`src/rtl/mem_port_arbiter_if.sv`:
```
// Bundle of the fetch, data, memory and status signals around the memory port
// arbiter. The arbiter connects through the slave modport; the requesters and
// the memory connect through the master modport.
interface mem_port_arbiter_if;
  // Instruction-fetch requester
  logic        if_valid;
  logic [31:0] if_addr;
  logic        if_ready;
  logic        if_rvalid;
  logic [31:0] if_rdata;
  // Data load/store requester
  logic        d_valid;
  logic        d_we;
  logic [31:0] d_addr;
  logic [31:0] d_wdata;
  logic [1:0]  d_strobe;
  logic        d_ready;
  logic        d_rvalid;
  logic [31:0] d_rdata;
  // Shared memory port
  logic        m_req;
  logic        m_we;
  logic [31:0] m_addr;
  logic [31:0] m_wdata;
  logic [1:0]  m_strobe;
  logic        m_ack;
  logic [31:0] m_rdata;
  // Status
  logic        err;
  logic        busy;

  modport slave (
    input  if_valid, if_addr, d_valid, d_we, d_addr, d_wdata, d_strobe,
           m_ack, m_rdata,
    output if_ready, if_rvalid, if_rdata, d_ready, d_rvalid, d_rdata,
           m_req, m_we, m_addr, m_wdata, m_strobe, err, busy
  );

  modport master (
    output if_valid, if_addr, d_valid, d_we, d_addr, d_wdata, d_strobe,
           m_ack, m_rdata,
    input  if_ready, if_rvalid, if_rdata, d_ready, d_rvalid, d_rdata,
           m_req, m_we, m_addr, m_wdata, m_strobe, err, busy
  );
endinterface

```
`src/rtl/mem_port_arbiter.sv`:
```
// Shares one single-ported, variable-latency memory between instruction fetch
// and data load/store. Data wins over fetch unless fetch has waited through
// STARVE_LIMIT consecutive data grants. One access is outstanding at a time;
// an access that sees no m_ack for TIMEOUT cycles is aborted with err.
module mem_port_arbiter #(
  parameter int TIMEOUT      = 16,  // 2..255
  parameter int STARVE_LIMIT = 4
) (
  input  logic clk,
  input  logic rst,                 // asynchronous, active-low
  mem_port_arbiter_if.slave bus
);

  typedef enum logic [1:0] {IDLE, BUSY_I, BUSY_D} state_e;

  localparam int              SW         = $clog2(STARVE_LIMIT + 1);
  localparam logic [SW-1:0]   STARVE_MAX = SW'(STARVE_LIMIT);
  localparam logic [7:0]      TMO_LAST   = 8'(TIMEOUT - 1);

  state_e        state_q;
  logic [7:0]    tmo_q;
  logic [SW-1:0] starve_q;

  logic          m_req_q, m_we_q;
  logic [31:0]   m_addr_q, m_wdata_q;
  logic [1:0]    m_strobe_q;
  logic          if_rvalid_q, d_rvalid_q, err_q;
  logic [31:0]   if_rdata_q, d_rdata_q;

  logic          starve_hit;
  logic          if_ready_c, d_ready_c;
  logic          if_acc, d_acc;

  assign starve_hit = (starve_q == STARVE_MAX);
  assign if_acc     = bus.if_valid & if_ready_c;
  assign d_acc      = bus.d_valid & d_ready_c;

  // Grant decision: only in IDLE, data first unless fetch is being starved.
  always_comb begin
    // NOTE: every signal written here gets a default first so no path infers a latch.
    if_ready_c = 1'b0;
    d_ready_c  = 1'b0;
    if (state_q == IDLE) begin
      d_ready_c  = bus.d_valid & ~(starve_hit & bus.if_valid);
      if_ready_c = bus.if_valid & (~bus.d_valid | starve_hit);
    end
  end

  // Access sequencer: accept, hold the memory request, complete or abort.
  always_ff @(posedge clk or negedge rst) begin
    if (!rst) begin
      state_q     <= IDLE;
      tmo_q       <= '0;
      starve_q    <= '0;
      m_req_q     <= 1'b0;
      m_we_q      <= 1'b0;
      m_addr_q    <= '0;
      m_wdata_q   <= '0;
      m_strobe_q  <= '0;
      if_rvalid_q <= 1'b0;
      d_rvalid_q  <= 1'b0;
      if_rdata_q  <= '0;
      d_rdata_q   <= '0;
      err_q       <= 1'b0;
    end else begin
      // NOTE: non-blocking assignments so every register samples pre-edge values.
      if_rvalid_q <= 1'b0;
      d_rvalid_q  <= 1'b0;
      err_q       <= 1'b0;

      // Count data grants that fetch has had to sit through.
      if (!bus.if_valid || if_acc)
        starve_q <= '0;
      else if (d_acc && !starve_hit)
        starve_q <= starve_q + 1'b1;

      case (state_q)
        IDLE: begin
          if (if_acc) begin
            m_addr_q   <= bus.if_addr;
            m_we_q     <= 1'b0;
            m_wdata_q  <= '0;
            m_strobe_q <= 2'b10;
            m_req_q    <= 1'b1;
            tmo_q      <= '0;
            state_q    <= BUSY_I;
          end else if (d_acc) begin
            m_addr_q   <= bus.d_addr;
            m_we_q     <= bus.d_we;
            m_wdata_q  <= bus.d_wdata;
            // 11 is a word access, presented to memory as 10.
            m_strobe_q <= (bus.d_strobe == 2'b11) ? 2'b10 : bus.d_strobe;
            m_req_q    <= 1'b1;
            tmo_q      <= '0;
            state_q    <= BUSY_D;
          end
        end
        BUSY_I, BUSY_D: begin
          if (bus.m_ack) begin
            // A late ack still beats the abort in the same cycle.
            m_req_q <= 1'b0;
            state_q <= IDLE;
            if (state_q == BUSY_I) begin
              if_rvalid_q <= 1'b1;
              if_rdata_q  <= bus.m_rdata;
            end else begin
              d_rvalid_q <= 1'b1;
              d_rdata_q  <= m_we_q ? 32'h0 : bus.m_rdata;
            end
          end else if (tmo_q == TMO_LAST) begin
            m_req_q <= 1'b0;
            state_q <= IDLE;
            err_q   <= 1'b1;
            if (state_q == BUSY_I) begin
              if_rvalid_q <= 1'b1;
              if_rdata_q  <= '0;
            end else begin
              d_rvalid_q <= 1'b1;
              d_rdata_q  <= '0;
            end
          end else begin
            tmo_q <= tmo_q + 8'd1;
          end
        end
        default: state_q <= IDLE;
      endcase
    end
  end

  assign bus.if_ready  = if_ready_c;
  assign bus.d_ready   = d_ready_c;
  assign bus.m_req     = m_req_q;
  assign bus.m_we      = m_we_q;
  assign bus.m_addr    = m_addr_q;
  assign bus.m_wdata   = m_wdata_q;
  assign bus.m_strobe  = m_strobe_q;
  assign bus.if_rvalid = if_rvalid_q;
  assign bus.if_rdata  = if_rdata_q;
  assign bus.d_rvalid  = d_rvalid_q;
  assign bus.d_rdata   = d_rdata_q;
  assign bus.err       = err_q;
  assign bus.busy      = (state_q != IDLE);

endmodule

```
`src/flat_wrapper.sv`:
```
// flat-port wrapper written by rule: the top's interface ports become plain ports
module mem_port_arbiter_flat 
#(
  parameter int TIMEOUT      = 16,           
  parameter int STARVE_LIMIT = 4
)
  (clk, rst, bus_if_valid, bus_if_addr, bus_d_valid, bus_d_we, bus_d_addr, bus_d_wdata, bus_d_strobe, bus_m_ack, bus_m_rdata, bus_if_ready, bus_if_rvalid, bus_if_rdata, bus_d_ready, bus_d_rvalid, bus_d_rdata, bus_m_req, bus_m_we, bus_m_addr, bus_m_wdata, bus_m_strobe, bus_err, bus_busy);
  mem_port_arbiter_if bus_i ();
  input  logic clk;
  input  logic rst;
  input wire logic [$bits(bus_i.if_valid)-1:0] bus_if_valid;
  input wire logic [$bits(bus_i.if_addr)-1:0] bus_if_addr;
  input wire logic [$bits(bus_i.d_valid)-1:0] bus_d_valid;
  input wire logic [$bits(bus_i.d_we)-1:0] bus_d_we;
  input wire logic [$bits(bus_i.d_addr)-1:0] bus_d_addr;
  input wire logic [$bits(bus_i.d_wdata)-1:0] bus_d_wdata;
  input wire logic [$bits(bus_i.d_strobe)-1:0] bus_d_strobe;
  input wire logic [$bits(bus_i.m_ack)-1:0] bus_m_ack;
  input wire logic [$bits(bus_i.m_rdata)-1:0] bus_m_rdata;
  output wire logic [$bits(bus_i.if_ready)-1:0] bus_if_ready;
  output wire logic [$bits(bus_i.if_rvalid)-1:0] bus_if_rvalid;
  output wire logic [$bits(bus_i.if_rdata)-1:0] bus_if_rdata;
  output wire logic [$bits(bus_i.d_ready)-1:0] bus_d_ready;
  output wire logic [$bits(bus_i.d_rvalid)-1:0] bus_d_rvalid;
  output wire logic [$bits(bus_i.d_rdata)-1:0] bus_d_rdata;
  output wire logic [$bits(bus_i.m_req)-1:0] bus_m_req;
  output wire logic [$bits(bus_i.m_we)-1:0] bus_m_we;
  output wire logic [$bits(bus_i.m_addr)-1:0] bus_m_addr;
  output wire logic [$bits(bus_i.m_wdata)-1:0] bus_m_wdata;
  output wire logic [$bits(bus_i.m_strobe)-1:0] bus_m_strobe;
  output wire logic [$bits(bus_i.err)-1:0] bus_err;
  output wire logic [$bits(bus_i.busy)-1:0] bus_busy;
  assign bus_i.if_valid = bus_if_valid;
  assign bus_i.if_addr = bus_if_addr;
  assign bus_i.d_valid = bus_d_valid;
  assign bus_i.d_we = bus_d_we;
  assign bus_i.d_addr = bus_d_addr;
  assign bus_i.d_wdata = bus_d_wdata;
  assign bus_i.d_strobe = bus_d_strobe;
  assign bus_i.m_ack = bus_m_ack;
  assign bus_i.m_rdata = bus_m_rdata;
  assign bus_if_ready = bus_i.if_ready;
  assign bus_if_rvalid = bus_i.if_rvalid;
  assign bus_if_rdata = bus_i.if_rdata;
  assign bus_d_ready = bus_i.d_ready;
  assign bus_d_rvalid = bus_i.d_rvalid;
  assign bus_d_rdata = bus_i.d_rdata;
  assign bus_m_req = bus_i.m_req;
  assign bus_m_we = bus_i.m_we;
  assign bus_m_addr = bus_i.m_addr;
  assign bus_m_wdata = bus_i.m_wdata;
  assign bus_m_strobe = bus_i.m_strobe;
  assign bus_err = bus_i.err;
  assign bus_busy = bus_i.busy;
  mem_port_arbiter #(.TIMEOUT(TIMEOUT), .STARVE_LIMIT(STARVE_LIMIT)) u_core (.clk(clk), .rst(rst), .bus(bus_i));
endmodule
```
`config.mk`:
```
export PLATFORM = ihp-sg13g2
export DESIGN_NAME = mem_port_arbiter_flat
export DESIGN_NICKNAME = d
export VERILOG_FILES = /design/src/rtl/mem_port_arbiter_if.sv /design/src/rtl/mem_port_arbiter.sv /design/src/flat_wrapper.sv
export SDC_FILE = /design/constraint.sdc
export NUM_CORES = 1
export LEC_CHECK = 0
export ABC_AREA = 1
export BUFFER_PORTS_ARGS = -buffer_cell sg13g2_buf_2
export CORE_ASPECT_RATIO = 0.8
export CORE_MARGIN = 24
export CORE_UTILIZATION = 50
export DETAILED_ROUTE_END_ITERATION = 16
export PLACE_DENSITY = 0.88
export SKIP_CTS_REPAIR_TIMING = 1
export SYNTH_ARGS = -nofsm -noshare
export SYNTH_HDL_FRONTEND = slang
export SYNTH_SLANG_ARGS = --single-unit
```
`constraint.sdc`:
```
create_clock -name clk -period 1.1 [get_ports clk]
set_input_delay 0.22 -clock clk [delete_from_list [all_inputs] [get_ports clk]]
set_output_delay 0.22 -clock clk [all_outputs]
set_load 0.1 [all_outputs]
```
==> results.md, run 1 <==
* Pin count of the biggest net entering global routing at 17
* Post-DP HPWL at 26,600 um
* Max-fanout violation count at 1
* FF-to-FF Start: u_core.starve_q[0]$_DFFE_PN0P_
* MaxCap Viol Count at 0
* Total CTS buffers at around 50
* RSZ-0062 raised after global routing: true
* Antenna-violating nets left at 0
* TritonCTS clock tree: built
* Wire per inst at approximately 32 um
* Share of cells above drive strength 1 at 0.384
* Die Width at around 220 um
* Initial Util at 0.512
* Worst reg2reg setup slack at -0.19 ns
* Worst slew pin tran at approximately 0.24 ns
* Die height at around 190 um
* First-pass GRT wire length at about 50,000 um
* Total Wirelength at 36,500 um
* Critical path data arrival time at approximately 1.2 ns
* Fin. Hold Viols at 0
* Core Footprint at 23,600 um^2
* Critical Path Fanout Max at 5
* Nets at about 1,300
* Hold WC Path Type: in -> reg
* FMAX at about 700 MHz
* Avg Cell Area, Syn at between 15 and 20 um^2
* Port bufs at about 270
* Reg2reg path depth at 10
* Mapped Area at ~12,000 um^2
* Vias per cell at 6.04
* Yosys reg bits at between 100 and 150
* Initial antenna violation count at 0
* Root buffer cell: buf_8
* CP Launch Type: register
* Power Total at between 0.03 and 0.04 W
* Via count at 6,858
* N_diodes at 0
* Crit path kind: reg -> out
* Post-synthesis sequential area ratio at 0.599
* Row count at 36
* Period utilization at 1.32
* Mapped Cells at between 600 and 700
* Fin util at 0.760
* # clock sinks at around 150
* Post-Syn Nets at just over 800
* Die ar. at about 42,000 um^2
* Clock buffer depth at 3
* Post-route DRC at 0
* CP endpoint kind: output port
* Hold path endpoint: u_core.bus.m_wdata[23]$_DFFE_PN0P_
* Commonest non-fill, non-tap cell in the layout: buf_2
* Layout area overhead at 48.4%
* Crit path cell chain: nor2_2, nand3_1, o21ai_1, nand2_2, inv_4, buf_16, buf_16
* Skew final at roughly 0.0074 ns
* Max Slew Vio Count at 0
* Total gr overflow at 0
* Data required time at the worst endpoint at around 0.9 ns
* Total GRT Usage at 0.106
* Most Frequent Cell on Critical Path: buf_16
* Pleak at around 550 nW
* Worst-path clk slew at around 0.03 ns
* RR Endpoint: u_core.bus.m_addr[10]$_DFFE_PN0P_
* Drt pass-1 iters at 5
* Maximum VDD drop at about 0.027 V
* # H-tree levels at 5
* Commonest non-fill, non-tap cells in the layout: buf_2, inv_1, o21ai_1
* GPL Wtd Cong at 0.603
* Worst setup margin at -0.354 ns
* CP max-delay cell: dfrbpq_2
* Final setup fails at 81
* Vias in the first global route at roughly 6,600
* Hold Path Depth at 3
* Slew Limit Headroom at 0.903
* Failing checks: max-fanout violations, negative setup slack
* Largest stage delay on the critical path at roughly 0.18 ns
* Outcome: finished with violations
* Hold Path Origin: bus_d_wdata[23]
* Final Critical Period at 1.45 ns
* 1st-iter DRT viols at slightly above 500
* Clock Latency Late Sink at around 0.37 ns
* # IOs at 274
* Number of synthesis warnings at 1
* Well Taps at 0
* Synth unique cells at 25
* Pwr/cell area at roughly 1900 nW/um^2
-- sequential cells by signal (all words and copies together) (netlist names), 2 cells and up --
| register | flops |
|---|---|
| u_core.bus.d_rdata | 32 |
| u_core.bus.if_rdata | 32 |
| u_core.bus.m_addr | 32 |
| u_core.bus.m_wdata | 32 |
| u_core.tmo_q | 8 |
| u_core.starve_q | 3 |
| u_core.bus.m_strobe | 2 |
| u_core.state_q | 2 |
-- report_power, final --
part | internal [W] | switching (W) | total [W]
Sequential | 0.0106 | 0.000901 | 0.0115
Clock | 0.00434 | 0.00192 | 0.00626
Combinational | 0.00468 | 0.0117 | 0.0164
Total | 0.0197 | 0.0145 | 0.0342
-- per-layer routing --
layer / vias up / global-route usage / wire length (um)
Metal5: - / 0 / 2
Metal4: 2 / 0.000758 / 1940
Metal3: 319 / 0.168 / 15300
Metal2: 3243 / 0.265 / 19300
Metal1: 3294 / - / -
-- kinds of logic (layout without fill, tap and decap cells) --
group | Yosys count | in the layout | share of synthesized area
compound gates | 180 | 180 | 0.141
flops | 148 | 148 | 0.599
simple gates | 157 | 157 | 0.122
buf+inv | 203 | 649 | 0.137
xor+xnor | 1 | 1 | 0.00120
-- critical path, delay by kind of cell, from the launching register on --
family | cells | cell delay [ns]
buf+inv | 3 | 0.22
compound gates | 1 | 0.11
flops | 1 | 0.18
simple gates | 3 | 0.36
-- how the worst max path moves through the flow --
stage | startpoint | to | cells after the start | slack [ns]
final | u_core.starve_q[0]$_DFFE_PN0P_ | bus_if_ready | 7 | -0.35
after global routing | u_core.starve_q[0]$_DFFE_PN0P_ | bus_if_ready | 7 | -0.46
after CTS | u_core.starve_q[0]$_DFFE_PN0P_ | bus_if_ready | 7 | -0.42
after detailed placement | bus_if_valid | u_core.bus.m_addr[20]$_DFFE_PN0P_ | 8 | -0.08
after global placement | bus_if_valid | bus_if_ready | 7 | -0.01
after floorplan | u_core.state_q[1]$_DFFE_PN0P_ | u_core.bus.m_addr[25]$_DFFE_PN0P_ | 9 | -0.02
-- cell type report --
type / instances / area (um^2)
Clock buffer: 49 / 1500
Sequential cell: 148 / 7260
Clock inverter: 12 / 65.3
Fill cell: 886 / 5680
Inverter: 154 / 865
Multi-Input combinational cell: 338 / 3240
Timing Repair Buffer: 434 / 5030
-- cells in the mapped netlist, drive strengths merged --
master	n	area, um^2
a21o	3	38.1
a22oi	34	369
and2	1	9.07
buf	49	804
dfrbpq	148	7250
inv	154	851
nand2	29	250
nand2b	3	27.2
nand3	75	680
nand4	35	381
nor2	9	68.9
nor2b	3	34.5
nor3	1	16.3
o21ai	143	1300
or3	1	12.7
xnor2	1	14.5
-- metrics by stage --
step	setup TNS, ns	area, um^2	hold slack [ns]	worst slack, ns	cells
floorplan	-0.120	12100	0.268	-0.0180	689
global placement	-0.0198	15300	0.279	-0.0129	1044
detailed placement	-1.38	15300	0.284	-0.0833	1044
CTS	-2.12	16900	0.00290	-0.421	1105
global route	-13.59	18000	-0.00792	-0.458	1135
finish	-8.07	18000	0.0230	-0.354	1135
(Power assumes the default switching activity.)
==> run 2, diff against run 1 <==
--- a/config.mk
+++ b/config.mk
@@ -11,7 +11,7 @@
 export CORE_MARGIN = 24
 export CORE_UTILIZATION = 50
 export DETAILED_ROUTE_END_ITERATION = 16
-export PLACE_DENSITY = 0.88
+export PLACE_DENSITY = 0.86
 export SKIP_CTS_REPAIR_TIMING = 1
 export SYNTH_ARGS = -nofsm -noshare
 export SYNTH_HDL_FRONTEND = slang
==> run 2 against run 1 <==
Compared with the run above:
- global-route usage fell by 0.44 points
- highest routed layer unchanged
- critical endpoint is now bus_d_ready
- non-clock buffer count fell by 29
- core utilization fell by 2.6 points
- design area fell by 3.5%
- the run still ends with max-fanout violations, negative setup slack unresolved
==> results.md, run 2 (synthesized netlist as in run 1, its figures left out) <==
* Crit path max-delay family: simple AND/OR/NAND/NOR gates (unchanged)
* Commonest non-fill, non-tap cells in the layout: buf_2, inv_1, dfrbpq_1 (was buf_2, inv_1, o21ai_1)
* CP max-delay cell: dfrbpq_2 (unchanged)
* Antenna-violating nets left at 0 (unchanged)
* Max-fanout violation count at 1 (unchanged)
* Period utilization at 1.21 (was 1.32)
* Sequential Power Share at 0.350 (was 0.338)
* Pleak at 566 nW (was 553 nW)
* Crit path kind: reg -> out (unchanged)
* Total Wirelength at 33,000 um (was 36,500 um)
* Pwr/cell area at 1890 nW/um^2 (was 1900 nW/um^2)
* Core Footprint at 23,600 um^2 (unchanged)
* GPL Wtd Cong at 0.614 (was 0.603)
* Drt pass-1 iters at 4 (was 5)
* Critical path data arrival time at 1.12 ns (was 1.23 ns)
* Pin count of the biggest net entering global routing at 17 (unchanged)
* Well Taps at 0 (unchanged)
* Worst slew pin tran at 0.249 ns (was 0.244 ns)
* P_int at 0.0187 W (was 0.0197 W)
* Most Frequent Cell on Critical Path: nor2_2 (was buf_16)
* Placed cell area at 15,400 um^2 (was 15,300 um^2)
* Initial Util at 0.512 (unchanged)
* Switching Fraction at 0.428 (was 0.425)
* Total CTS buffers at 49 (unchanged)
* Post-DP HPWL at 26,400 um (was 26,600 um)
* Row count at 36 (unchanged)
* Metal2 WL at 17,300 um (was 19,300 um)
* Vias per cell at 5.73 (was 6.04)
* Die ar. at 41,500 um^2 (unchanged)
* Failing checks: max-fanout violations, negative setup slack (unchanged)
* WHS at 0.0245 ns (was 0.0230 ns)
* MaxCap Viol Count at 0 (unchanged)
* Worst setup margin at -0.236 ns (was -0.354 ns)
* Initial antenna violation count at 0 (unchanged)
* Vias in the first global route at 6,497 (was 6,589)
* Final Critical Period at 1.34 ns (was 1.45 ns)
* Worst-path clk slew at 0.03 ns (about the same)
* CP endpoint kind: output port (unchanged)
* Clock share of power at 0.189 (was 0.183)
* Power Total at 0.0328 W (was 0.0342 W)
* Hold WC Path Type: in -> reg (unchanged)
* Clock Latency Late Sink at 0.36 ns (was 0.37 ns)
* First-pass GRT wire length at 47,000 um (was 48,700 um)
* Skew final at 0.00579 ns (was 0.00744 ns)
* Wire per inst at 29.8 um (was 32.2 um)
* Die Width at 222 um (unchanged)
* Total gr overflow at 0 (unchanged)
* Via count at 6,337 (was 6,858)
* # IOs at 274 (unchanged)
* Largest stage delay on the critical path at 0.20 ns (was 0.18 ns)
* Metal4 Wirelength at 1100 um (was 1940 um)
* Slew Limit Headroom at 0.901 (was 0.903)
* Max Slew Vio Count at 0 (unchanged)
* CP bufs+invs at 3 (unchanged)
* Finished Layout Cells at 1,106 (was 1,135)
* Nets at 1,232 (was 1,261)
* Outcome: finished with violations (unchanged)
* NetSw at 0.0140 W (was 0.0145 W)
* # clock sinks at 148 (unchanged)
* Port bufs at 273 (unchanged)
* DR WL Metal3 at 14,600 um (was 15,300 um)
* TritonCTS clock tree: built (unchanged)
* FMAX at 748 MHz (was 688 MHz)
* Final setup fails at 64 (was 81)
* CP Launch Type: register (unchanged)
* # H-tree levels at 5 (unchanged)
* Layout area overhead at 43.3% (was 48.4%)
* 1st-iter DRT viols at 430 (was 518)
* Commonest non-fill, non-tap cell in the layout: buf_2 (unchanged)
* Share of cells above drive strength 1 at 0.392 (was 0.384)
* # fillers at 988 (was 886)
* Die height at 187 um (unchanged)
* Final instance area at 17,300 um^2 (was 18,000 um^2)
* RSZ-0062 raised after global routing: true (unchanged)
* N_diodes at 0 (unchanged)
* Clock buffer depth at 3 (unchanged)
* Post-route DRC at 0 (unchanged)
* Fin. Hold Viols at 0 (unchanged)
* Root buffer cell: buf_8 (unchanged)
* Critical Path Fanout Max at 4 (was 5)
* Total GRT Usage at 0.101 (was 0.106)
* Maximum VDD drop at 0.0396 V (was 0.0272 V)
* Combinational share of power at 0.461 (was 0.479)
* Data required time at the worst endpoint at 0.88 ns (about the same)
* Crit path cell chain: nor2_2, inv_4, nor2_2, and2_2, buf_4, buf_16 (was nor2_2, nand3_1, o21ai_1, nand2_2, inv_4, buf_16, buf_16)
* Placed cell count at 1,034 (was 1,044)
## run 2: cell count changes in the layout (fill, tap and decap cells not counted), sizes merged
cell,previous run,this run
dlygate4sd3,5,2
buf,478,452
## run 2: routing by layer
metal,up-vias,part of all wire,GRT usage
Metal5,-,0.000091,0
Metal2,2931,0.52,0.249
Metal3,175,0.44,0.164
Metal1,3229,-,-
Metal4,2,0.033,0.00238
## run 2: path summary, 6_finish.rpt
check	from	slack [ns]	cells after the start	to
max	u_core.state_q[1]$_DFFE_PN0P_	-0.24	6	bus_d_ready
min in group asynchronous	rst	0.14	1	u_core.bus.if_rdata[27]$_DFFE_PN0P_
min reg2reg	u_core.tmo_q[3]$_DFFE_PN0P_	0.29	2	u_core.tmo_q[3]$_DFFE_PN0P_
max reg2reg	u_core.state_q[1]$_DFFE_PN0P_	-0.11	10	u_core.bus.m_addr[9]$_DFFE_PN0P_
max in group asynchronous	rst	0.58	3	u_core.bus.m_wdata[2]$_DFFE_PN0P_
min	bus_d_wdata[18]	0.02	3	u_core.bus.m_wdata[18]$_DFFE_PN0P_
## run 2: layout make-up
cell class / count / area [um^2] / share of cell area
flip-flops and latches: 148 / 7260 / 0.418
clock buffers: 49 / 1500 / 0.0867
inverters: 154 / 858 / 0.0495
multi-input cells: 338 / 3210 / 0.185
clock inverters: 12 / 65.3 / 0.00377
repair buffers: 405 / 4450 / 0.256
## run 2: through the flow
stage	TNS [ns]	util	worst slack [ns]
final	-3.77	0.733	-0.236
after global routing	-10.39	0.733	-0.339
after CTS	-2.97	0.719	-0.370
after detailed placement	-2.20	0.652	-0.0973
after global placement	-0.00187	0.652	-0.000522
after floorplan	-0.120	-	-0.0180
## run 2: worst reg2reg max path: stages (launching register included)
cell,delay [ns]
dfrbpq_2,0.20
nor2_2,0.10
buf_2,0.12
nand3_1,0.12
o21ai_1,0.08
inv_2,0.05
nand2_2,0.05
inv_4,0.05
buf_4,0.10
buf_4,0.09
o21ai_1,0.11
## run 2: power by group through the flow
| stage | Clock (W) | Sequential [W] | Combinational [W] |
|---|---|---|---|
| 2_1_floorplan | 0 | 0.0190 | 0.00333 |
| 3_3_place_gp | 0 | 0.0114 | 0.0143 |
| 3_5_place_dp | 0 | 0.0115 | 0.0145 |
| 4_1_cts | 0.00622 | 0.0115 | 0.0145 |
| 5_1_grt | 0.00649 | 0.0116 | 0.0158 |
| 6_report | 0.00619 | 0.0115 | 0.0151 |
